Note: the PDK is modified. The flow below ran on IHP SG13G2 with a modified .lib file, in which the cells' delays, pin capacitances and power were randomly rescaled. The results are therefore not those of the original IHP SG13G2. The other PDK files (.lef, .gds, wire RC) are unchanged.

File: config.mk
export PLATFORM = ihp-sg13g2
export DESIGN_NAME = operand_fetch
export DESIGN_NICKNAME = d
export VERILOG_FILES = /design/src/rtl/cpu_pkg.sv /design/src/rtl/operand_fetch_scoreboard.sv /design/src/rtl/operand_fetch.sv
export SDC_FILE = /design/constraint.sdc
export NUM_CORES = 1
export LEC_CHECK = 0
export BUFFER_PORTS_ARGS = -buffer_cell sg13g2_buf_2
export CAP_MARGIN = 20
export CORE_MARGIN = 22
export CORE_UTILIZATION = 45
export CTS_CLUSTER_DIAMETER = 80
export DETAILED_ROUTE_END_ITERATION = 6
export LIB_FILES = /design/modified/sg13g2_stdcell_typ_1p20V_25C.lib
export PLACE_DENSITY = 0.74
export SLEW_MARGIN = 10
export SYNTH_ARGS = -nofsm -noshare
export SYNTH_HDL_FRONTEND = slang
export SYNTH_SLANG_ARGS = --single-unit
File: constraint.sdc
create_clock -name clk -period 2.95 [get_ports clk]
set_input_delay 0.7375 -clock clk [delete_from_list [all_inputs] [get_ports clk]]
set_output_delay 0.7375 -clock clk [all_outputs]
set_load 0.1 [all_outputs]
File: src/rtl/cpu_pkg.sv
// Shared defaults and types for the issue-side pipeline blocks.
// Holds the datapath sizing and the output-stage state encoding.
package cpu_pkg;

    localparam int WIDTH_DEF = 32;
    localparam int NREGS_DEF = 4;
    localparam int OPW_DEF   = 8;
    localparam int CNTW_DEF  = 16;
    localparam int REG_ZERO  = 0;

    typedef enum logic {
        OUT_EMPTY = 1'b0,
        OUT_FULL  = 1'b1
    } out_state_e;

endpackage

File: src/rtl/operand_fetch_scoreboard.sv
// Per-register pending bits for in-flight destinations.
// Lookups already discount a writeback retiring in the same cycle.
module scoreboard
    import cpu_pkg::*;
#(
    parameter int NREGS = NREGS_DEF,
    parameter int IW    = $clog2(NREGS)
) (
    input  logic          clk,
    input  logic          rst,
    input  logic          set_en,
    input  logic [IW-1:0] set_idx,
    input  logic          clr_en,
    input  logic [IW-1:0] clr_idx,
    input  logic [IW-1:0] q1_idx,
    input  logic [IW-1:0] q2_idx,
    input  logic [IW-1:0] q3_idx,
    output logic          q1_pend,
    output logic          q2_pend,
    output logic          q3_pend
);

    logic [NREGS-1:0] pending_q;
    logic [NREGS-1:0] pending_d;
    logic [NREGS-1:0] pend_now;

    always_comb begin
        pend_now = pending_q;
        if (clr_en) begin
            pend_now[clr_idx] = 1'b0;
        end
        pend_now[REG_ZERO] = 1'b0;
    end

    assign q1_pend = pend_now[q1_idx];
    assign q2_pend = pend_now[q2_idx];
    assign q3_pend = pend_now[q3_idx];

    // Clear first, then set, so a new claim on the retiring register survives.
    always_comb begin
        pending_d = pending_q;
        if (clr_en) begin
            pending_d[clr_idx] = 1'b0;
        end
        if (set_en && (set_idx != IW'(REG_ZERO))) begin
            pending_d[set_idx] = 1'b1;
        end
        pending_d[REG_ZERO] = 1'b0;
    end

    always_ff @(posedge clk or negedge rst) begin
        if (!rst) begin
            pending_q <= '0;
        end else begin
            pending_q <= pending_d;
        end
    end

endmodule

File: src/rtl/operand_fetch.sv
// Operand fetch stage: reads the register file, forwards same-cycle writeback,
// stalls on pending hazards and presents a one-deep operand bundle downstream.
module operand_fetch
    import cpu_pkg::*;
#(
    parameter int WIDTH      = WIDTH_DEF,
    parameter int ADDR_WIDTH = $clog2(WIDTH),
    parameter int NREGS      = NREGS_DEF,
    parameter int OPW        = OPW_DEF,
    parameter int CNTW       = CNTW_DEF
) (
    input  logic                  clk,
    input  logic                  rst,
    input  logic                  in_valid,
    output logic                  in_ready,
    input  logic [ADDR_WIDTH-1:0] in_rs1,
    input  logic [ADDR_WIDTH-1:0] in_rs2,
    input  logic [ADDR_WIDTH-1:0] in_rd,
    input  logic                  in_rd_we,
    input  logic [OPW-1:0]        in_op,
    output logic [ADDR_WIDTH-1:0] rf_rnum1,
    output logic [ADDR_WIDTH-1:0] rf_rnum2,
    input  logic [WIDTH-1:0]      rf_rdata1,
    input  logic [WIDTH-1:0]      rf_rdata2,
    input  logic                  wb_valid,
    input  logic [ADDR_WIDTH-1:0] wb_rd,
    input  logic [WIDTH-1:0]      wb_data,
    output logic                  out_valid,
    input  logic                  out_ready,
    output logic [WIDTH-1:0]      out_a,
    output logic [WIDTH-1:0]      out_b,
    output logic [ADDR_WIDTH-1:0] out_rd,
    output logic                  out_rd_we,
    output logic [OPW-1:0]        out_op,
    output logic [CNTW-1:0]       stall_cnt
);

    localparam int IW = $clog2(NREGS);

    logic [IW-1:0] rs1_idx;
    logic [IW-1:0] rs2_idx;
    logic [IW-1:0] rd_idx;
    logic [IW-1:0] wb_idx;
    logic          unused_wb_hi;

    logic          rs1_pend;
    logic          rs2_pend;
    logic          rd_pend;
    logic          hazard;
    logic          accept;
    logic          sb_set;

    out_state_e      state_q, state_d;
    logic [WIDTH-1:0] out_a_q, out_a_d;
    logic [WIDTH-1:0] out_b_q, out_b_d;
    logic [ADDR_WIDTH-1:0] out_rd_q, out_rd_d;
    logic             out_rd_we_q, out_rd_we_d;
    logic [OPW-1:0]   out_op_q, out_op_d;
    logic [CNTW-1:0]  stall_cnt_q, stall_cnt_d;
    logic [WIDTH-1:0] opnd_a;
    logic [WIDTH-1:0] opnd_b;

    assign rs1_idx = in_rs1[IW-1:0];
    assign rs2_idx = in_rs2[IW-1:0];
    assign rd_idx  = in_rd[IW-1:0];
    assign wb_idx  = wb_rd[IW-1:0];
    assign unused_wb_hi = ^wb_rd;

    assign rf_rnum1 = in_rs1;
    assign rf_rnum2 = in_rs2;

    scoreboard #(
        .NREGS (NREGS),
        .IW    (IW)
    ) u_sb (
        .clk     (clk),
        .rst     (rst),
        .set_en  (sb_set),
        .set_idx (rd_idx),
        .clr_en  (wb_valid),
        .clr_idx (wb_idx),
        .q1_idx  (rs1_idx),
        .q2_idx  (rs2_idx),
        .q3_idx  (rd_idx),
        .q1_pend (rs1_pend),
        .q2_pend (rs2_pend),
        .q3_pend (rd_pend)
    );

    always_comb begin
        hazard = 1'b0;
        if ((rs1_idx != IW'(REG_ZERO)) && rs1_pend) begin
            hazard = 1'b1;
        end
        if ((rs2_idx != IW'(REG_ZERO)) && rs2_pend) begin
            hazard = 1'b1;
        end
        if (in_rd_we && (rd_idx != IW'(REG_ZERO)) && rd_pend) begin
            hazard = 1'b1;
        end
    end

    assign out_valid = (state_q == OUT_FULL);
    assign in_ready  = (!out_valid || out_ready) && !hazard;
    assign accept    = in_valid && in_ready;
    assign sb_set    = accept && in_rd_we && (rd_idx != IW'(REG_ZERO));

    // The register file still shows the old value in its write cycle, so the
    // writeback bus takes priority over the read data.
    always_comb begin
        opnd_a = rf_rdata1;
        if (rs1_idx == IW'(REG_ZERO)) begin
            opnd_a = '0;
        end else if (wb_valid && (wb_idx == rs1_idx)) begin
            opnd_a = wb_data;
        end

        opnd_b = rf_rdata2;
        if (rs2_idx == IW'(REG_ZERO)) begin
            opnd_b = '0;
        end else if (wb_valid && (wb_idx == rs2_idx)) begin
            opnd_b = wb_data;
        end
    end

    always_comb begin
        state_d     = state_q;
        out_a_d     = out_a_q;
        out_b_d     = out_b_q;
        out_rd_d    = out_rd_q;
        out_rd_we_d = out_rd_we_q;
        out_op_d    = out_op_q;

        case (state_q)
            OUT_EMPTY: begin
                if (accept) begin
                    state_d = OUT_FULL;
                end
            end
            OUT_FULL: begin
                if (out_ready && !accept) begin
                    state_d = OUT_EMPTY;
                end
            end
            default: begin
                state_d = OUT_EMPTY;
            end
        endcase

        if (accept) begin
            out_a_d     = opnd_a;
            out_b_d     = opnd_b;
            out_rd_d    = in_rd;
            out_rd_we_d = in_rd_we;
            out_op_d    = in_op;
        end
    end

    always_comb begin
        stall_cnt_d = stall_cnt_q;
        if (in_valid && hazard && (stall_cnt_q != {CNTW{1'b1}})) begin
            stall_cnt_d = stall_cnt_q + CNTW'(1);
        end
    end

    always_ff @(posedge clk or negedge rst) begin
        if (!rst) begin
            state_q     <= OUT_EMPTY;
            out_a_q     <= '0;
            out_b_q     <= '0;
            out_rd_q    <= '0;
            out_rd_we_q <= 1'b0;
            out_op_q    <= '0;
            stall_cnt_q <= '0;
        end else begin
            state_q     <= state_d;
            out_a_q     <= out_a_d;
            out_b_q     <= out_b_d;
            out_rd_q    <= out_rd_d;
            out_rd_we_q <= out_rd_we_d;
            out_op_q    <= out_op_d;
            stall_cnt_q <= stall_cnt_d;
        end
    end

    assign out_a     = out_a_q;
    assign out_b     = out_b_q;
    assign out_rd    = out_rd_q;
    assign out_rd_we = out_rd_we_q;
    assign out_op    = out_op_q;
    assign stall_cnt = stall_cnt_q;

endmodule

File: ihp-sg13g2_excerpts/config.mk
# Excerpt of ihp-sg13g2/config.mk
# The design's config.mk overrides what is set with ?=.
export DONT_USE_CELLS += \
sg13g2_lgcp_1 \
sg13g2_sighold \
sg13g2_slgcp_1 \
sg13g2_dfrbp_2
export IO_PLACER_V ?= Metal2
export IO_PLACER_H ?= Metal3
export CORE_MARGIN ?= 17.5
export PLACE_DENSITY ?= 0.65
export MIN_ROUTING_LAYER    ?= Metal2
export MAX_ROUTING_LAYER    ?= Metal5
File: ihp-sg13g2_excerpts/tech.lef
# Excerpt of ihp-sg13g2/lef/sg13g2_tech.lef
LAYER Metal1
  TYPE ROUTING ;
  DIRECTION HORIZONTAL ;
  PITCH 0.42 ;
  WIDTH 0.16 ;
END Metal1
LAYER Metal2
  TYPE ROUTING ;
  DIRECTION VERTICAL ;
  PITCH 0.48 ;
  WIDTH 0.20 ;
END Metal2
LAYER Metal3
  TYPE ROUTING ;
  DIRECTION HORIZONTAL ;
  PITCH 0.42 ;
  WIDTH 0.20 ;
END Metal3
LAYER Metal4
  TYPE ROUTING ;
  DIRECTION VERTICAL ;
  PITCH 0.48 ;
  WIDTH 0.20 ;
END Metal4
LAYER Metal5
  TYPE ROUTING ;
  DIRECTION HORIZONTAL ;
  PITCH 0.42 ;
  WIDTH 0.20 ;
END Metal5
# Excerpt of ihp-sg13g2/lef/sg13g2_stdcell.lef
SITE CoreSite
  CLASS CORE ;
  SIZE 0.48 BY 3.78 ;
END CoreSite
File: ihp-sg13g2_excerpts/setRC.tcl
# Excerpt of ihp-sg13g2/setRC.tcl
# kohm/um and pF/um, for estimates until the routed wires are extracted.
set_layer_rc -layer Metal2 -resistance 2.53519E-03 -capacitance 1.69121E-04
set_layer_rc -layer Metal3 -resistance 1.54329E-03 -capacitance 1.82832E-04
set_layer_rc -layer Metal4 -resistance 6.31424E-04 -capacitance 1.66454E-04
set_layer_rc -layer Metal5 -resistance 6.84051E-04 -capacitance 8.57431E-05
set_wire_rc -signal -resistance 2.07259E-03 -capacitance 1.73072E-04
set_wire_rc -clock -resistance 2.48603E-03 -capacitance 1.44812E-04
File: ihp-sg13g2_excerpts/modified/cells.lib
/* modified .lib: these are not the original PDK's values */
/* Excerpt of the modified library that the flow read. It holds, for a selection of cell families,
   the type with the most instances after synthesis (run 1). Some cells of the worst setup path
   after layout (run 1) are included. Delay tables are given for some arcs of that path, cut to the
   rows and columns near its slews and loads. Where several tables fit an arc's edges, the slowest
   sets its delay; tables that set no delay on this path are left out. The other tables are samples,
   cut to their first index points. Everything else is left out. */
/* /design/modified/sg13g2_stdcell_typ_1p20V_25C.lib (modified) */
library (sg13g2_stdcell_typ_1p20V_25C) {
  delay_model : table_lookup;
  capacitive_load_unit (1,pf);
  leakage_power_unit : "1pW";
  time_unit : "1ns";
  voltage_unit : "1V";
  input_threshold_pct_fall : 50;
  input_threshold_pct_rise : 50;
  nom_voltage : 1.2;
  output_threshold_pct_fall : 50;
  output_threshold_pct_rise : 50;
  slew_lower_threshold_pct_fall : 20;
  slew_lower_threshold_pct_rise : 20;
  slew_upper_threshold_pct_fall : 80;
  slew_upper_threshold_pct_rise : 80;
  power_lut_template (POWER_7x7ds1) {
    variable_1 : input_transition_time;
    variable_2 : total_output_net_capacitance;
  }
  lu_table_template (TIMING_DELAY_7x7ds1) {
    variable_1 : input_net_transition;
    variable_2 : total_output_net_capacitance;
  }
  power_lut_template (passive_POWER_7x1ds1) {
    variable_1 : input_transition_time;
  }
  cell (sg13g2_a22oi_1) {
    area : 10.8486;
    cell_leakage_power : 90.2623;
    pin (Y) {
      direction : "output";
      function : "!((A1*A2)+(B1*B2))";
      timing () {
        related_pin : "A1";
        timing_sense : negative_unate;
        timing_type : combinational;
        when : "(A2 * B1)";
        cell_fall (TIMING_DELAY_7x7ds1) {
          index_1 ("0.0966, 0.174, 0.3294");
          index_2 ("0.001, 0.0234, 0.039");
          values ( \
            "0.0958686, 0.228953, 0.310346", \
            "0.121548, 0.27609, 0.36158", \
            "0.157707, 0.351309, 0.45059" \
          );
        }
      }
    }
    pin (A1) {
      direction : "input";
      capacitance : 0.00263807;
    }
    pin (A2) {
      direction : "input";
      capacitance : 0.00263134;
    }
    pin (B1) {
      direction : "input";
      capacitance : 0.00258219;
    }
    pin (B2) {
      direction : "input";
      capacitance : 0.00256308;
    }
  }
  cell (sg13g2_and2_1) {
    area : 9.072;
    cell_leakage_power : 116.969;
    pin (X) {
      direction : "output";
      function : "(A*B)";
      timing () {
        related_pin : "A";
        timing_sense : positive_unate;
        timing_type : combinational;
        cell_rise (TIMING_DELAY_7x7ds1) {
          index_1 ("0.0186, 0.0966, 0.174");
          index_2 ("0.001, 0.0234, 0.039");
          values ( \
            "0.108065, 0.220184, 0.29142", \
            "0.160534, 0.274239, 0.345351", \
            "0.194966, 0.310018, 0.381498" \
          );
        }
      }
    }
    pin (A) {
      direction : "input";
      capacitance : 0.00266969;
    }
    pin (B) {
      direction : "input";
      capacitance : 0.00266293;
    }
  }
  cell (sg13g2_buf_1) {
    area : 7.2576;
    cell_leakage_power : 92.6663;
    pin (X) {
      direction : "output";
      function : "A";
    }
    pin (A) {
      direction : "input";
      capacitance : 0.00215022;
    }
  }
  cell (sg13g2_buf_16) {
    area : 45.36;
    pin (X) {
      direction : "output";
      function : "A";
      timing () {
        related_pin : "A";
        timing_sense : positive_unate;
        timing_type : combinational;
        cell_rise (TIMING_DELAY_7x7ds1) {
          index_1 ("0.0966, 0.174");
          index_2 ("0.001, 0.3744");
          values ( \
            "0.144159, 0.259915", \
            "0.18176, 0.30062" \
          );
        }
      }
    }
    pin (A) {
      direction : "input";
      capacitance : 0.0161974;
    }
  }
  cell (sg13g2_dfrbpq_1) {
    area : 48.9888;
    cell_leakage_power : 234.837;
    pin (Q) {
      direction : "output";
      function : "IQ";
      timing () {
        related_pin : "CLK";
        timing_sense : non_unate;
        timing_type : rising_edge;
        cell_rise (TIMING_DELAY_7x7ds1) {
          index_1 ("0.0186, 0.0966");
          index_2 ("0.001, 0.0234");
          values ( \
            "0.225089, 0.319041", \
            "0.279192, 0.373971" \
          );
        }
      }
    }
    pin (CLK) {
      direction : "input";
      capacitance : 0.00216035;
      internal_power () {
        rise_power (passive_POWER_7x1ds1) {
          index_1 ("0.0186, 0.0966");
          values ( \
            "0.0138085, 0.0133256" \
          );
        }
      }
    }
    pin (D) {
      direction : "input";
      capacitance : 0.0011073;
    }
    pin (RESET_B) {
      direction : "input";
      capacitance : 0.00396759;
    }
    ff (IQ,IQN) {
      clear : "RESET_B'";
      clocked_on : "CLK";
      next_state : "D";
    }
  }
  cell (sg13g2_inv_1) {
    area : 5.4432;
    cell_leakage_power : 43.4722;
    pin (Y) {
      direction : "output";
      function : "!(A)";
      timing () {
        related_pin : "A";
        timing_sense : negative_unate;
        timing_type : combinational;
        cell_rise (TIMING_DELAY_7x7ds1) {
          index_1 ("0.0186, 0.0966");
          index_2 ("0.001, 0.0234, 0.039");
          values ( \
            "0.0310527, 0.128194, 0.193487", \
            "0.0601484, 0.192342, 0.260236" \
          );
        }
      }
    }
    pin (A) {
      direction : "input";
      capacitance : 0.00226529;
    }
  }
  cell (sg13g2_mux2_1) {
    area : 18.144;
    cell_leakage_power : 118.243;
    pin (X) {
      direction : "output";
      function : "(!S*A0)+(S*A1)";
      timing () {
        related_pin : "A0";
        timing_sense : positive_unate;
        timing_type : combinational;
        cell_rise (TIMING_DELAY_7x7ds1) {
          index_1 ("0.0186, 0.0966");
          index_2 ("0.001, 0.0234, 0.039");
          values ( \
            "0.116644, 0.220909, 0.286447", \
            "0.169077, 0.273834, 0.339514" \
          );
        }
      }
      internal_power () {
        related_pin : "S";
        rise_power (POWER_7x7ds1) {
          index_1 ("0.0186, 0.0966");
          index_2 ("0.001, 0.0234");
          values ( \
            "0.0108921, 0.0113488", \
            "0.0107825, 0.0112161" \
          );
        }
      }
    }
    pin (A0) {
      direction : "input";
      capacitance : 0.00316983;
    }
    pin (A1) {
      direction : "input";
      capacitance : 0.00328846;
    }
    pin (S) {
      direction : "input";
      capacitance : 0.00575735;
    }
  }
  cell (sg13g2_nand2_1) {
    area : 7.2576;
    cell_leakage_power : 46.31;
    pin (Y) {
      direction : "output";
      function : "!(A*B)";
      internal_power () {
        related_pin : "B";
        rise_power (POWER_7x7ds1) {
          index_1 ("0.0186, 0.0966, 0.174");
          index_2 ("0.001, 0.0234");
          values ( \
            "0.00247441, 0.00266157", \
            "0.0022809, 0.00248889", \
            "0.00242848, 0.00241066" \
          );
        }
      }
    }
    pin (A) {
      direction : "input";
      capacitance : 0.0034054;
    }
    pin (B) {
      direction : "input";
      capacitance : 0.00351418;
    }
  }
  cell (sg13g2_nand3_1) {
    area : 9.072;
    pin (Y) {
      direction : "output";
      function : "!(A*B*C)";
      timing () {
        related_pin : "C";
        timing_sense : negative_unate;
        timing_type : combinational;
        cell_fall (TIMING_DELAY_7x7ds1) {
          index_1 ("0.0966, 0.174");
          index_2 ("0.001, 0.0234, 0.039");
          values ( \
            "0.130971, 0.353546, 0.501162", \
            "0.157825, 0.395289, 0.54485" \
          );
        }
      }
    }
    pin (A) {
      direction : "input";
      capacitance : 0.00339813;
    }
    pin (B) {
      direction : "input";
      capacitance : 0.0035512;
    }
    pin (C) {
      direction : "input";
      capacitance : 0.00351542;
    }
  }
  cell (sg13g2_nor2b_1) {
    area : 9.072;
    cell_leakage_power : 85.9703;
    pin (Y) {
      direction : "output";
      function : "!(A+!B_N)";
    }
    pin (A) {
      direction : "input";
      capacitance : 0.00286501;
    }
    pin (B_N) {
      direction : "input";
      capacitance : 0.00222061;
    }
  }
  cell (sg13g2_nor2b_2) {
    area : 12.7008;
    pin (Y) {
      direction : "output";
      function : "!(A+!B_N)";
      timing () {
        related_pin : "A";
        timing_sense : negative_unate;
        timing_type : combinational;
        cell_rise (TIMING_DELAY_7x7ds1) {
          index_1 ("0.0966, 0.174, 0.3294");
          index_2 ("0.001, 0.0468");
          values ( \
            "0.0656708, 0.258871", \
            "0.0789801, 0.301852", \
            "0.0974738, 0.37589" \
          );
        }
      }
    }
    pin (A) {
      direction : "input";
      capacitance : 0.00555822;
    }
    pin (B_N) {
      direction : "input";
      capacitance : 0.00262686;
    }
  }
  cell (sg13g2_o21ai_1) {
    area : 9.072;
    cell_leakage_power : 111.443;
    pin (Y) {
      direction : "output";
      function : "!((A1+A2)*B1)";
      timing () {
        related_pin : "A1";
        timing_sense : negative_unate;
        timing_type : combinational;
        cell_rise (TIMING_DELAY_7x7ds1) {
          index_1 ("0.0186, 0.0966, 0.174");
          index_2 ("0.001, 0.0234, 0.039");
          values ( \
            "0.129673, 0.433836, 0.642109", \
            "0.184976, 0.496702, 0.705524", \
            "0.220935, 0.550504, 0.76009" \
          );
        }
      }
    }
    pin (A1) {
      direction : "input";
      capacitance : 0.00350641;
    }
    pin (A2) {
      direction : "input";
      capacitance : 0.00347422;
    }
    pin (B1) {
      direction : "input";
      capacitance : 0.00333802;
    }
  }
  cell (sg13g2_or2_1) {
    area : 9.072;
    cell_leakage_power : 71.2349;
    pin (X) {
      direction : "output";
      function : "(A+B)";
      timing () {
        related_pin : "A";
        timing_sense : positive_unate;
        timing_type : combinational;
        cell_rise (TIMING_DELAY_7x7ds1) {
          index_1 ("0.0186, 0.0966, 0.174");
          index_2 ("0.001, 0.0234");
          values ( \
            "0.0614397, 0.133352", \
            "0.101948, 0.174431", \
            "0.128072, 0.201502" \
          );
        }
      }
    }
    pin (A) {
      direction : "input";
      capacitance : 0.00199969;
    }
    pin (B) {
      direction : "input";
      capacitance : 0.00186067;
    }
  }
  cell (sg13g2_xnor2_1) {
    area : 14.5152;
    cell_leakage_power : 120.756;
    pin (Y) {
      direction : "output";
      function : "!(A^B)";
      timing () {
        related_pin : "A";
        timing_sense : non_unate;
        timing_type : combinational;
        cell_rise (TIMING_DELAY_7x7ds1) {
          index_1 ("0.0186, 0.0966");
          index_2 ("0.001, 0.0234");
          values ( \
            "0.08377, 0.287079", \
            "0.126184, 0.336618" \
          );
        }
      }
    }
    pin (A) {
      direction : "input";
      capacitance : 0.00494718;
    }
    pin (B) {
      direction : "input";
      capacitance : 0.00447771;
    }
  }
}
# results with the modified .lib
After elaboration in Yosys (flattened, before gate mapping)
Index checks and enable logic that the tools add are counted.

Word-level logic and storage cells: 69. Register bits: 98. Output and inout port bits: 106. Input port bits: 130.

$add $sub $neg: 1. Order comparisons: 6. Bitwise gates (word level): 4. Reduce and logical (&&, ||, !) cells: 25. Equal/unequal tests: 3. Multiplexer cells: 22.

Operators with widths (number): $mux 32 (4); $add 16x1->16 const B (1); $logic_and 1x1->1 (16); $ne 16x16->1 const B (1); $lt 2x3->1 const B (4); $mux 1 (10); $mux 4 (2); $bmux 1 s2 (3); $reduce_bool 2->1 (3); $and 4x4->4 (1); $demux 1 s2 (2); $eq 2x2->1 (2); $ge 2x1->1 const B (2); $logic_not 2->1 (2); $not 4->4 (1); $or 4x4->4 (1); $logic_not 1->1 (3); $pmux 1 s2 (1); $logic_or 1x1->1 (1); $not 1->1 (1).

Depth between registers and ports, before layout
Gate-level depths: netlist (run 1).

Depth in word-level cells: 20. Mapped depth: 10. Gate-level depth less buffers: 6.

Hierarchy
Synthesis (run 1) repeated with hierarchy kept, for this count alone.

Cell total of the unflattened synthesis: 445. Area, all modules: 8779.2 µm².

Modules (own cells, without submodules): operand_fetch (sequential area each 4653.9 µm², area each 8371.0 µm², instances 1, cells an instance 412); scoreboard (sequential area each 147.0 µm², area each 408.2 µm², instances 1, cells an instance 33).

Worst setup path before layout (run 1)
OpenSTA, ideal clock, no wires.

Path type: input port to output port. Start point: in wb_rd[0]. End point: out in_ready. Required time: 2.213 ns. Stages: 8. Path slack: -0.396 ns. Buffers on the path: 3. Data arrival time: 2.608 ns. Path through: buf_8 -> nand3b_1 -> and2_1 -> a22oi_1 -> nand3_1 -> buf_2 -> buf_8 -> nor2b_1.

Word-level cells in the longest chain between the ends: 15. Elaborated cells between the ends (all ways): 22. Classes of those cells: order compare (2); mux (12); bitwise (2); reduce/logical (6).

Ends and longest elaborated chain: start, declared (line operand_fetch.sv:26) `input logic [ADDR_WIDTH-1:0] wb_rd,`; $lt 2x3->1 (implied by the code) or $ge 2x1->1 (tied branches) (line operand_fetch_scoreboard.sv:30) `pend_now[clr_idx] = 1'b0;`; $logic_and 1x1->1 (implied by the code) (line operand_fetch_scoreboard.sv:30); $mux 1 (implied by the code) (line operand_fetch_scoreboard.sv:30); $demux 1 s2 * (line operand_fetch_scoreboard.sv:30); $not 4->4 (no line) *; $and 4x4->4 (no line) *; $mux 4 * (line operand_fetch_scoreboard.sv:29) `if (clr_en) begin`; $bmux 1 s2 (line operand_fetch_scoreboard.sv:35) `assign q1_pend = pend_now[q1_idx];`; $mux 1 (implied by the code) (line operand_fetch_scoreboard.sv:35); $logic_and 1x1->1 (line operand_fetch.sv:92) `if ((rs1_idx != IW'(REG_ZERO)) && rs1_pend) begin`; $mux 1 (line operand_fetch.sv:92); $mux 1 (line operand_fetch.sv:95) `if ((rs2_idx != IW'(REG_ZERO)) && rs2_pend) begin`; $mux 1 * (line operand_fetch.sv:98) `if (in_rd_we && (rd_idx != IW'(REG_ZERO)) && rd_pend) begin`; $logic_not 1->1 * (line operand_fetch.sv:104) `assign in_ready = (!out_valid || out_ready) && !hazard;`; $logic_and 1x1->1 * (line operand_fetch.sv:104); end, declared (line operand_fetch.sv:15) `output logic in_ready,`.

Every way passes the cells marked *; elsewhere a longest branch is shown, timed or not. The select of a mux whose other input is x is not followed.

Worst setup path in the final report (run 1)
Start point: in in_rs2[0]. End point: out in_ready.

Word-level cells in the longest chain between the ends: 7. Elaborated cells between the ends (all ways): 8. Classes of those cells: mux (4); reduce/logical (4).

Ends and longest elaborated chain: start, declared (line operand_fetch.sv:17) `input logic [ADDR_WIDTH-1:0] in_rs2,`; $bmux 1 s2 (line operand_fetch_scoreboard.sv:36) `assign q2_pend = pend_now[q2_idx];`; $mux 1 (implied by the code) (line operand_fetch_scoreboard.sv:36); $logic_and 1x1->1 * (line operand_fetch.sv:95); $mux 1 * (line operand_fetch.sv:95); $mux 1 * (line operand_fetch.sv:98); $logic_not 1->1 * (line operand_fetch.sv:104); $logic_and 1x1->1 * (line operand_fetch.sv:104).

Marks and branches as above.

The excerpt's cells in the synthesized netlist (run 1)
Cells by type: nand2_1 (number 136, area 987.0 µm²); dfrbpq_1 (number 98, area 4800.9 µm²); mux2_1 (number 78, area 1415.2 µm²); o21ai_1 (number 73, area 662.3 µm²); buf_1 (number 20, area 145.2 µm²); xnor2_1 (number 18, area 261.3 µm²); and2_1 (number 10, area 90.7 µm²); nand3_1 (number 10, area 90.7 µm²); a22oi_1 (number 3, area 32.5 µm²); or2_1 (number 3, area 27.2 µm²); inv_1 (number 3, area 16.3 µm²); buf_16 (number 2, area 90.7 µm²); nor2b_1 (number 1, area 9.1 µm²); other types (11) (number 64, area 941.7 µm²); total (number 519, area 9570.8 µm²).

Slew, load and delay along the final worst setup path (run 1)
Loads are pin plus wire capacitance. Wire resistance can move a delay away from a plain table lookup.

Path type: input port to output port. Arrival at the input port: 0.7375 ns.

Arcs: buf_4 (arc A->X, edges rise->rise, input wire delay 0.0000 ns, input slew 0.0001 ns, fanout 6, load capacitance 0.0334 pF, arc delay 0.1342 ns); xnor2_1 (arc A->Y, edges rise->rise, input wire delay 0.0006 ns, input slew 0.0735 ns, fanout 2, load capacitance 0.0102 pF, arc delay 0.1995 ns); a22oi_1 (arc A1->Y, edges rise->fall, input wire delay 0.0001 ns, input slew 0.1736 ns, fanout 1, load capacitance 0.0080 pF, arc delay 0.1698 ns); a22oi_1 (arc B2->Y, edges fall->rise, input wire delay 0.0001 ns, input slew 0.1182 ns, fanout 2, load capacitance 0.0113 pF, arc delay 0.1867 ns); nand3_1 (arc C->Y, edges rise->fall, input wire delay 0.0001 ns, input slew 0.1654 ns, fanout 2, load capacitance 0.0152 pF, arc delay 0.3040 ns); nor2b_2 (arc A->Y, edges fall->rise, input wire delay 0.0003 ns, input slew 0.2809 ns, fanout 1, load capacitance 0.0186 pF, arc delay 0.1918 ns); buf_16 (arc A->X, edges rise->rise, input wire delay 0.0002 ns, input slew 0.1650 ns, fanout 1, load capacitance 0.1049 pF, arc delay 0.2092 ns).

Data arrival time: 2.1370 ns. Required time: 2.2125 ns. Path slack: 0.0755 ns.

# results with the modified .lib
==> results of run 1 <==
path summary, 6_finish.rpt:
path | start | endpoint | slack (ps) | cells after the start
max in group asynchronous | rst | out_op[1]$_DFFE_PN0P_ | 1490 | 3
min in group asynchronous | rst | out_a[7]$_DFFE_PN0P_ | 850 | 2
worst min-delay path | stall_cnt[8]$_DFFE_PN0P_ | stall_cnt[8]$_DFFE_PN0P_ | 440 | 1
worst max-delay path | in_rs2[0] | in_ready | 80 | 7
worst max register to register | stall_cnt[7]$_DFFE_PN0P_ | stall_cnt[0]$_DFFE_PN0P_ | 380 | 6
worst min register to register | stall_cnt[8]$_DFFE_PN0P_ | stall_cnt[8]$_DFFE_PN0P_ | 440 | 1
power by group through the flow:
stage          Combinational (mW)  Clock, mW  Sequential [mW]
5_1_grt                      2.90       1.38             3.25
6_report                     2.79       1.30             3.22
2_1_floorplan               0.651          0             4.80
4_1_cts                      2.79       1.33             3.22
3_5_place_dp                 2.79          0             3.25
3_3_place_gp                 2.76          0             3.23
logic make-up (layout without fill, tap and decap cells):
| family | after synthesis | after routing | synth area share |
|---|---|---|---|
| XOR/XNOR | 18 | 18 | 0.0273 |
| AND/OR/NAND/NOR | 190 | 190 | 0.162 |
| AO/OA/AOI/OAI | 80 | 80 | 0.0773 |
| flip-flops | 98 | 98 | 0.502 |
| multiplexers | 78 | 78 | 0.148 |
| buffers and inverters | 55 | 337 | 0.0844 |
final cells by class:
cell class | instances | area share
clock buffer | 17 | 0.0599
multi-input combinational | 366 | 0.318
timing repair buffer | 303 | 0.231
clock inverter | 14 | 0.00609
sequential | 98 | 0.384
inverter | 3 | 0.00130
layer usage:
| layer | vias to the layer above | global-route usage | routed length [µm] |
|---|---|---|---|
| Metal4 | 0 | 0.00149 | 555 |
| Metal3 | 80 | 0.126 | 9830 |
| Metal2 | 2108 | 0.236 | 13200 |
| Metal1 | 2385 | - | - |
| Metal5 | - | 0 | 0 |
timing repair:
item                                    4_1_cts  5_1_grt
endpoints found under the setup margin        0        1
setup buffers                                 0        3
gates resized for setup                       0       17
sequential cells by signal, summed over array words and instances (netlist names):
register / cells
out_valid: 1
out_rd_we: 1
out_rd: 5
out_a: 32
stall_cnt: 16
out_b: 32
out_op: 8
u_sb.pending_q: 3
cell usage in the layout, fill, tap and decap left out, types with 2 or more instances in the layout:
master,synthesis,final
mux2_1,78,78
and2_1,10,10
or2_1,3,3
nand3b_1,6,6
a21oi_2,1,2
buf_8,18,13
inv_1,3,17
dfrbpq_1,98,97
buf_16,2,18
and3_1,3,3
buf_1,20,63
nand2b_1,7,7
buf_4,4,3
buf_2,8,223
o21ai_1,73,73
a22oi_1,3,3
nand2_1,136,135
nand4_1,11,11
and4_1,3,3
xnor2_1,18,18
nand3_1,10,10
==> results.md, run 1 <==
* Status: complete, but fails checks
* Failing checks: max-fanout violations
* CP Launch Type: input port
* First-pass GRT wire length at 35,300 µm
* Mapped Cells at 519
* Hold_ws at 440 ps
* Critical path cell sequence: buf_4, xnor2_1, a22oi_1, a22oi_1, nand3_1, nor2b_2, buf_16
* Initial antenna violation count at 0
* Layout Cell Area excl Fill at 12,500 µm²
* P&R area growth vs syn at 30.8%
* Rel. slew slack at 0.757
* Diodes inserted at 0
* Hold violation count in the final report at 0
* Post-synthesis cell type count at 24
* Most frequent cell after synthesis: nand2_1
* IO Count at 236
* CTS root buffer: buf_8
* Switching Share at 0.365
* CP Capture Type: primary output
* Syn Area/Cell at 18.4 µm²
* Final antenna-violating net count at 0
* Post-Layout Cell Count at 801
* Sink Count at 98
* Total power at 7.31 mW
* Main synth FF type: dfrbpq_1
* Register area at 4800 µm²
* Placed cells at 767
* Fmax at 348 MHz
* Final net count at 919
* Worst Path Buf+Inv at 2
* Cell taking the most area after synthesis: dfrbpq_1
* Final Max Tran Viols at 0
* Hold Buf Count CTS at 0
* Final worst slack at 75.5 ps
* CTS tree: done
* Worst hold path type: reg -> reg
* Clk buf depth at 2
* Via Count at 4,573
* Final Util at 0.599
* Leakage power at 430 nW
* Die H at 190 µm
* Sum of negative setup slack at 0 ps
* Syn. warnings at 1
* Multi-input combinational cell area at 3980 µm²
* Delay-heaviest family, CP: simple AND/OR/NAND/NOR gates
* Reg power frac at 0.440
* Post-Syn Nets at 649
* HPWL Detailed at 19,500 µm
* Vias per cell at 5.71
* Final setup viols at 0
* Tap cells at 0
* Slew @ Worst Pin at 610 ps
* Fraction of layout cells with a size suffix above 1 at 0.327
* GRT Overall Usage at 0.0876
* Die W at 190 µm
* Placement-stage cell area at 11,500 µm²
* Slowest-stage cell, CP: nand3_1
* Number of buffers created by CTS at 17
* Largest net degree at the start of global routing at 17
* Worst vdd ir at 0.00891 V
* GP Congestion at 0.618
* Crit path arrival time at 2140 ps
* Clock latency on the worst-skew pair at 470 ps
* Post-synth top area share at 0.502
* Starting density of the core at 0.458
* Crit Path Class: in -> out
* Core box area at 20,900 µm²
* Die footprint at 36,000 µm²
* WL per Instance at 29.5 µm
* Vias in the first global route at 4,785
* Max stage delay on crit path at 300 ps
* Post-synth top cells: nand2_1, dfrbpq_1, mux2_1
* Logic pwr share at 0.381
* Req. time, crit path at 2210 ps
* Total length of routed wires at 23,600 µm
* Netlist Area Pre-Place at 9570 µm²
* Psw at 2.67 mW
* Seq/Total Area, Yosys at 0.502
* CP max FO at 6
* Tcrit/Tclk final at 0.974
* Clock skew at 4.39 ps
* Int Pwr at 4.64 mW
* First DRT Iteration DRCs at 279
* Area contributors post-synth: dfrbpq_1, mux2_1, nand2_1, o21ai_1, buf_8
* Pins over their fanout limit at 1
* I/O Buffers at 220
* H-tree Lvls at 4
* CP most frequent cell: a22oi_1
* Max Cap Viol at 0
* Grt ovf at 0
* Synth Register Bits at 98
* Pre-Repair DR Iteration Count at 4
* Drt drc at 0
* Rows at 38
* Worst-path clk slew at 50 ps
* Filler cells at 1,090
* Pwr/cell area at 584 nW/µm²
* Setup slack at placement at -26.1 ps
* Crit path time final at 2870 ps
* Clk pwr share at 0.178
Power figures use the tool's default switching activity.
==> run 2, diff against run 1 <==
--- a/config.mk
+++ b/config.mk
@@ -5,14 +5,15 @@
 export SDC_FILE = /design/constraint.sdc
 export NUM_CORES = 1
 export LEC_CHECK = 0
-export BUFFER_PORTS_ARGS = -buffer_cell sg13g2_buf_2
 export CAP_MARGIN = 20
+export CORE_ASPECT_RATIO = 1.4
 export CORE_MARGIN = 22
 export CORE_UTILIZATION = 45
 export CTS_CLUSTER_DIAMETER = 80
 export DETAILED_ROUTE_END_ITERATION = 6
+export DONT_BUFFER_PORTS = 1
 export LIB_FILES = /design/modified/sg13g2_stdcell_typ_1p20V_25C.lib
-export PLACE_DENSITY = 0.74
+export PLACE_DENSITY = 0.61
 export SLEW_MARGIN = 10
 export SYNTH_ARGS = -nofsm -noshare
 export SYNTH_HDL_FRONTEND = slang
# results with the modified .lib
==> run 2 against run 1 <==
Flip-flop and latch count is the same; the run still ends with max-fanout violations unresolved; cell area fell by 18%; clock skew increased by 11 ps; sequential power increased by 48%; critical endpoint unchanged.
==> results.md, run 2 (synthesis gave the netlist of run 1 again) <==
* Status: complete, but fails checks
* Failing checks: max-fanout violations
* Crit path arrival time at 1940 ps
* DRT Metal2 WL at 11,000 µm
* GRT Overall Usage at 0.0781
* CP max FO at 6
* Total length of routed wires at 21,100 µm
* Metal3 routed wirelength at 9900 µm
* Crit. Startpoint: u_sb.pending_q[2]$_DFF_PN0_
* Crit path time final at 2680 ps
* Final antenna-violating net count at 0
* CTS resizes at 0
* Die W at 167 µm
* Delay-heaviest family, CP: simple AND/OR/NAND/NOR gates
* Sink Count at 98
* Final Max Tran Viols at 0
* Pwr/cell area at 670 nW/µm²
* CTS tree: done
* Length of routed Metal4 wiring at 244 µm
* Clk buf depth at 2
* I/O Buffers at 0
* Vias per cell at 6.47
* Fmax at 374 MHz
* Tcrit/Tclk final at 0.908
* Final setup viols at 0
* Worst-path clk slew at 50 ps
* First DRT Iteration DRCs at 172
* Pins over their fanout limit at 1
* Final net count at 687
* Setup bufs post-CTS at 0
* Hold violation count in the final report at 0
* Critical path cell sequence: nand2b_1, a21oi_1, o21ai_1, nand3_1, nor2b_2, buf_8
* Commonest cells after routing, fill and taps aside: nand2_1, dfrbpq_1, mux2_1, o21ai_1, buf_1
* Worst vdd ir at 0.00949 V
* RSZ-0062 raised after global routing: no
* Filler cells at 1,192
* Hold Buf Count CTS at 0
* Reg2reg start: u_sb.pending_q[2]$_DFF_PN0_
* Drt drc at 0
* First-pass GRT wire length at 30,900 µm
* Slowest-stage cell, CP: dfrbpq_1
* Die H at 217 µm
* Worst Path Buf+Inv at 1
* Pre-Repair DR Iteration Count at 4
* Tap cells at 0
* Max stage delay on crit path at 330 ps
* CP Launch Type: flip-flop
* Final worst slack at 273 ps
* Diodes inserted at 0
* Initial antenna violation count at 0
* Commonest non-fill, non-tap cell in the layout: nand2_1
* Slew @ Worst Pin at 773 ps
* Leakage power at 500 nW
* Fraction of layout cells with a size suffix above 1 at 0.0545
* IO Count at 236
* WL per Instance at 37.1 µm
* Placed cells at 538
* Setup slack at placement at -58.3 ps
* P&R area growth vs syn at 7.07%
* CTS root buffer: buf_8
* Crit Path Class: reg -> out
* Clock latency on the worst-skew pair at 480 ps
* Post-Layout Cell Count at 569
* Via Count at 3,681
* Req. time, crit path at 2210 ps
* Rows at 45
* Starting density of the core at 0.458
* Die footprint at 36,200 µm²
* Core box area at 20,900 µm²
* HPWL Detailed at 17,000 µm
* GP Congestion at 0.634
* Number of buffers created by CTS at 17
* Grt ovf at 0
* Max Cap Viol at 0
* H-tree Lvls at 4
* Largest net degree at the start of global routing at 99
* CP Capture Type: primary output
* Worst hold path type: in -> async
* Rel. slew slack at 0.692
* Vias in the first global route at 3,825
* Clock skew at 15.4 ps
## run 2: cell types whose count changed in the layout (fill, tap and decap cells not counted), sizes merged
cell	previous run	this run
buf	320	88
## run 2: layout make-up
cell class	instances	area (µm²)	share of cell area
Sequential cell	98	4800	0.468
Clock inverter	14	76.2	0.00744
Multi-Input combinational cell	366	3970	0.387
Timing Repair Buffer	71	639	0.0623
Clock buffer	17	749	0.0731
Inverter	3	16.3	0.00159
## run 2: report_power, final
group          internal [mW]  switching (mW)
sequential              3.04            1.73
clock                  0.935           0.374
combinational          0.348           0.433
## run 2: metrics by stage
stage / TNS, ps / hold WS (ps) / utilization / cell area, µm² / total power, mW
6_report: 0 / 411 / 0.490 / 10200 / 6.87
5_1_grt: 0 / 356 / 0.490 / 10200 / 7.07
4_1_cts: 0 / 403 / 0.490 / 10200 / 6.92
3_5_place_dp: -727 / 457 / 0.451 / 9420 / 5.61
3_3_place_gp: -126 / 449 / 0.451 / 9420 / 5.59
2_1_floorplan: -15.7 / 425 / - / 9600 / 5.45
## run 2: layer usage
layer | GRT usage | part of all wire
Metal5 | 0 | 0
Metal4 | 0 | 0.012
Metal3 | 0.129 | 0.47
Metal2 | 0.190 | 0.52
## run 2: worst paths after layout
check / to / slack [ps] / depth (start not counted)
min in group clk: u_sb.pending_q[2]$_DFF_PN0_ / 420 / 1
hold / removal: out_b[15]$_DFFE_PN0P_ / 410 / 0
setup / recovery: in_ready / 270 / 6
max in group asynchronous: stall_cnt[11]$_DFFE_PN0P_ / 2470 / 0
hold reg to reg: stall_cnt[12]$_DFFE_PN0P_ / 470 / 1
setup reg to reg: out_b[9]$_DFFE_PN0P_ / 350 / 9
==> run 3, diff against run 2 <==
--- a/config.mk
+++ b/config.mk
@@ -5,6 +5,7 @@
 export SDC_FILE = /design/constraint.sdc
 export NUM_CORES = 1
 export LEC_CHECK = 0
+export ABC_AREA = 1
 export CAP_MARGIN = 20
 export CORE_ASPECT_RATIO = 1.4
 export CORE_MARGIN = 22
# results with the modified .lib
==> run 3 against run 2 <==
Die area fell by 0.58%; setup slack got worse by 43 ps; combinational power rose by 51%; register-to-register slack barely moved; cell area rose by 5.2%; sequential power fell by 2%; the run still ends with max-fanout violations unresolved; critical path type is now in -> out.
==> results.md, run 3 <==
* Status: complete, but fails checks
* Failing checks: max-fanout violations
* Seq/Total Area, Yosys at 0.505
* Crit path to: in_ready
* Cell taking the most area after synthesis: dfrbpq_1
* Leakage power at 474 nW
* Switching Share at 0.366
* Final Max Tran Viols at 0
* Starting density of the core at 0.456
* Syn. warnings at 1
* Post-synthesis cell type count at 23
* CP Launch Type: input port
* Reg2Reg Setup Slack at 350 ps
* Worst Path Buf+Inv at 3
* Critical path cell sequence: inv_1, nor2b_1, a21oi_1, nand2_1, nand2_1, a21oi_1, nand2_1, a21o_1, inv_1, buf_8
* Clk buf depth at 2
* Number of buffers created by CTS at 17
* Int Pwr at 4.54 mW
* First DRT Iteration DRCs at 156
* Tap cells at 0
* Max stage delay on crit path at 190 ps
* Reg2reg path depth at 10
* Psw at 2.62 mW
* I/O Buffers at 0
* Crit path arrival time at 1980 ps
* Drt drc at 0
* Filler cells at 1,172
* Fraction of layout cells with a size suffix above 1 at 0.127
* Final Util at 0.518
* Rows at 45
* CP most frequent cell: nand2_1
* Crit path time final at 2720 ps
* GP Congestion at 0.638
* Reg2reg start: stall_cnt[0]$_DFFE_PN0P_
* Main synth FF type: dfrbpq_1
* Core box area at 20,800 µm²
* Logic pwr share at 0.165
* First-pass GRT wire length at 32,600 µm
* Initial antenna violation count at 0
* Area contributors post-synth: dfrbpq_1, mux2_1, nor2_1, nor3_1, buf_1
* Crit Path Class: in -> out
* Post-synth top area share at 0.505
* Most frequent cell after synthesis: nor2_1
* Commonest non-fill, non-tap cell in the layout: nor2_1
* Slowest-stage cell, CP: buf_8
* Reg2reg end: stall_cnt[8]$_DFFE_PN0P_
* Netlist Area Pre-Place at 9500 µm²
* IO Count at 236
* Sink Count at 98
* Die W at 167 µm
* P&R area growth vs syn at 13.5%
* Via Count at 3,940
* H-tree Lvls at 4
* CTS root buffer: buf_8
* Worst hold path type: in -> async
* Clk pwr share at 0.183
* WL per Instance at 35.4 µm
* Total length of routed wires at 22,400 µm
* Post-synth top cells: nor2_1, dfrbpq_1, mux2_1
* Mapped Cells at 564
* Clock skew at 3.27 ps
* Layout Cell Area excl Fill at 10,800 µm²
* Largest net degree at the start of global routing at 99
* Placed cells at 597
* Worst vdd ir at 0.0163 V
* Delay-heaviest family, CP: compound AO/OA/AOI/OAI gates
* Req. time, crit path at 2210 ps
* Synth Register Bits at 98
* Worst-path clk slew at 50 ps
* Post-Syn Nets at 694
* CP Capture Type: primary output
* CTS tree: done
* Crit. Startpoint: wb_valid
* Die footprint at 36,000 µm²
* Max Cap Viol at 0
* Commonest cells after routing, fill and taps aside: nor2_1, dfrbpq_1, mux2_1, nor3_1, buf_1
* WP depth at 10
* Clock latency on the worst-skew pair at 470 ps
* Pre-Repair DR Iteration Count at 4
* Rel. slew slack at 0.695
* Diodes inserted at 0
* CP max FO at 4
* Hold violation count in the final report at 0
* Final setup viols at 0
* RSZ-0062 raised after global routing: no
* Pwr/cell area at 664 nW/µm²
* Die H at 216 µm
* Final net count at 749
* Reg power frac at 0.652
* Placement-stage cell area at 9920 µm²
* Post-Layout Cell Count at 632
* HPWL Detailed at 18,400 µm
* Final antenna-violating net count at 0
* Vias per cell at 6.23
* Vias in the first global route at 4,052
* Tcrit/Tclk final at 0.922
* GRT Overall Usage at 0.0844
* Grt ovf at 0
* Pins over their fanout limit at 1
* Syn Area/Cell at 16.8 µm²
* Fmax at 368 MHz
* Slew @ Worst Pin at 764 ps
## run 3: cell types whose count changed after synthesis, sizes merged, moves of 11 or more
| cell | previous run | this run |
|---|---|---|
| nor2 | 0 | 175 |
| nor3 | 0 | 81 |
| a21oi | 3 | 23 |
| nand4 | 11 | 0 |
| nand2 | 136 | 8 |
| xnor2 | 18 | 6 |
| inv | 3 | 35 |
| o21ai | 73 | 2 |
## run 3: logic make-up after synthesis
group                  count (synthesis)  share of synthesized area
XOR/XNOR                              11                     0.0168
flip-flops                            98                      0.505
buffers and inverters                 77                     0.0579
AND/OR/NAND/NOR                      275                      0.248
multiplexers                          75                      0.143
AO/OA/AOI/OAI                         28                     0.0288
## run 3: metrics by stage
stage / setup slack [ps] / hold WS (ps) / setup TNS [ps] / power (mW)
final: 230 / 410 / 0 / 7.16
after global routing: 32.7 / 387 / 0 / 7.38
after global placement: 35.1 / 483 / 0 / 5.88
after detailed placement: -16.1 / 480 / -64.1 / 5.90
after CTS: 180 / 413 / 0 / 7.22
after floorplan: 92.1 / 442 / 0 / 5.59
## run 3: area by class of cell
cell class / instances / area [µm²] / area share
flip-flops and latches: 98 / 4810 / 0.446
multi-input cells: 389 / 4150 / 0.385
repair buffers: 78 / 793 / 0.0736
clock buffers: 18 / 757 / 0.0702
inverters: 35 / 196 / 0.0182
clock inverters: 14 / 76.2 / 0.00707
## run 3: power groups by stage
stage / clock network (mW) / registers, mW / logic [mW]
after floorplan: 0 / 4.89 / 0.693
after global placement: 0 / 4.71 / 1.17
after detailed placement: 0 / 4.71 / 1.19
after CTS: 1.34 / 4.68 / 1.20
after global routing: 1.39 / 4.71 / 1.28
final: 1.31 / 4.67 / 1.18
## run 3: worst min path at each step
stage	to	cells after the start	startpoint	slack, ps
after floorplan	u_sb.pending_q[1]$_DFF_PN0_	4	u_sb.pending_q[1]$_DFF_PN0_	440
after global placement	u_sb.pending_q[1]$_DFF_PN0_	4	u_sb.pending_q[1]$_DFF_PN0_	480
after detailed placement	u_sb.pending_q[1]$_DFF_PN0_	4	u_sb.pending_q[1]$_DFF_PN0_	480
after CTS	stall_cnt[8]$_DFFE_PN0P_	0	rst	410
after global routing	stall_cnt[8]$_DFFE_PN0P_	0	rst	390
final	stall_cnt[8]$_DFFE_PN0P_	0	rst	410
## run 3: per-layer routing
| layer | wire length [µm] | GRT usage | vias up |
|---|---|---|---|
| Metal1 | - | - | 2048 |
| Metal4 | 377 | 0.000258 | 0 |
| Metal3 | 10400 | 0.136 | 63 |
| Metal2 | 11600 | 0.211 | 1829 |
| Metal5 | 0 | 0 | - |
## run 3: worst register-to-register path, stage delays in order, from the launching register on
cell	delay, ps
dfrbpq_2	290
nand2_2	130
nor4_2	190
nand3_1	250
nor4_2	300
nand3_1	390
nor3_2	250
a21oi_2	270
buf_8	240
nor2_2	80
nor2_2	60
## run 3: repair_timing
action,in CTS,in global routing
setup buffers,0,3
hold buffers,0,0
setup endpoints to repair,0,8
gates resized for setup,0,0
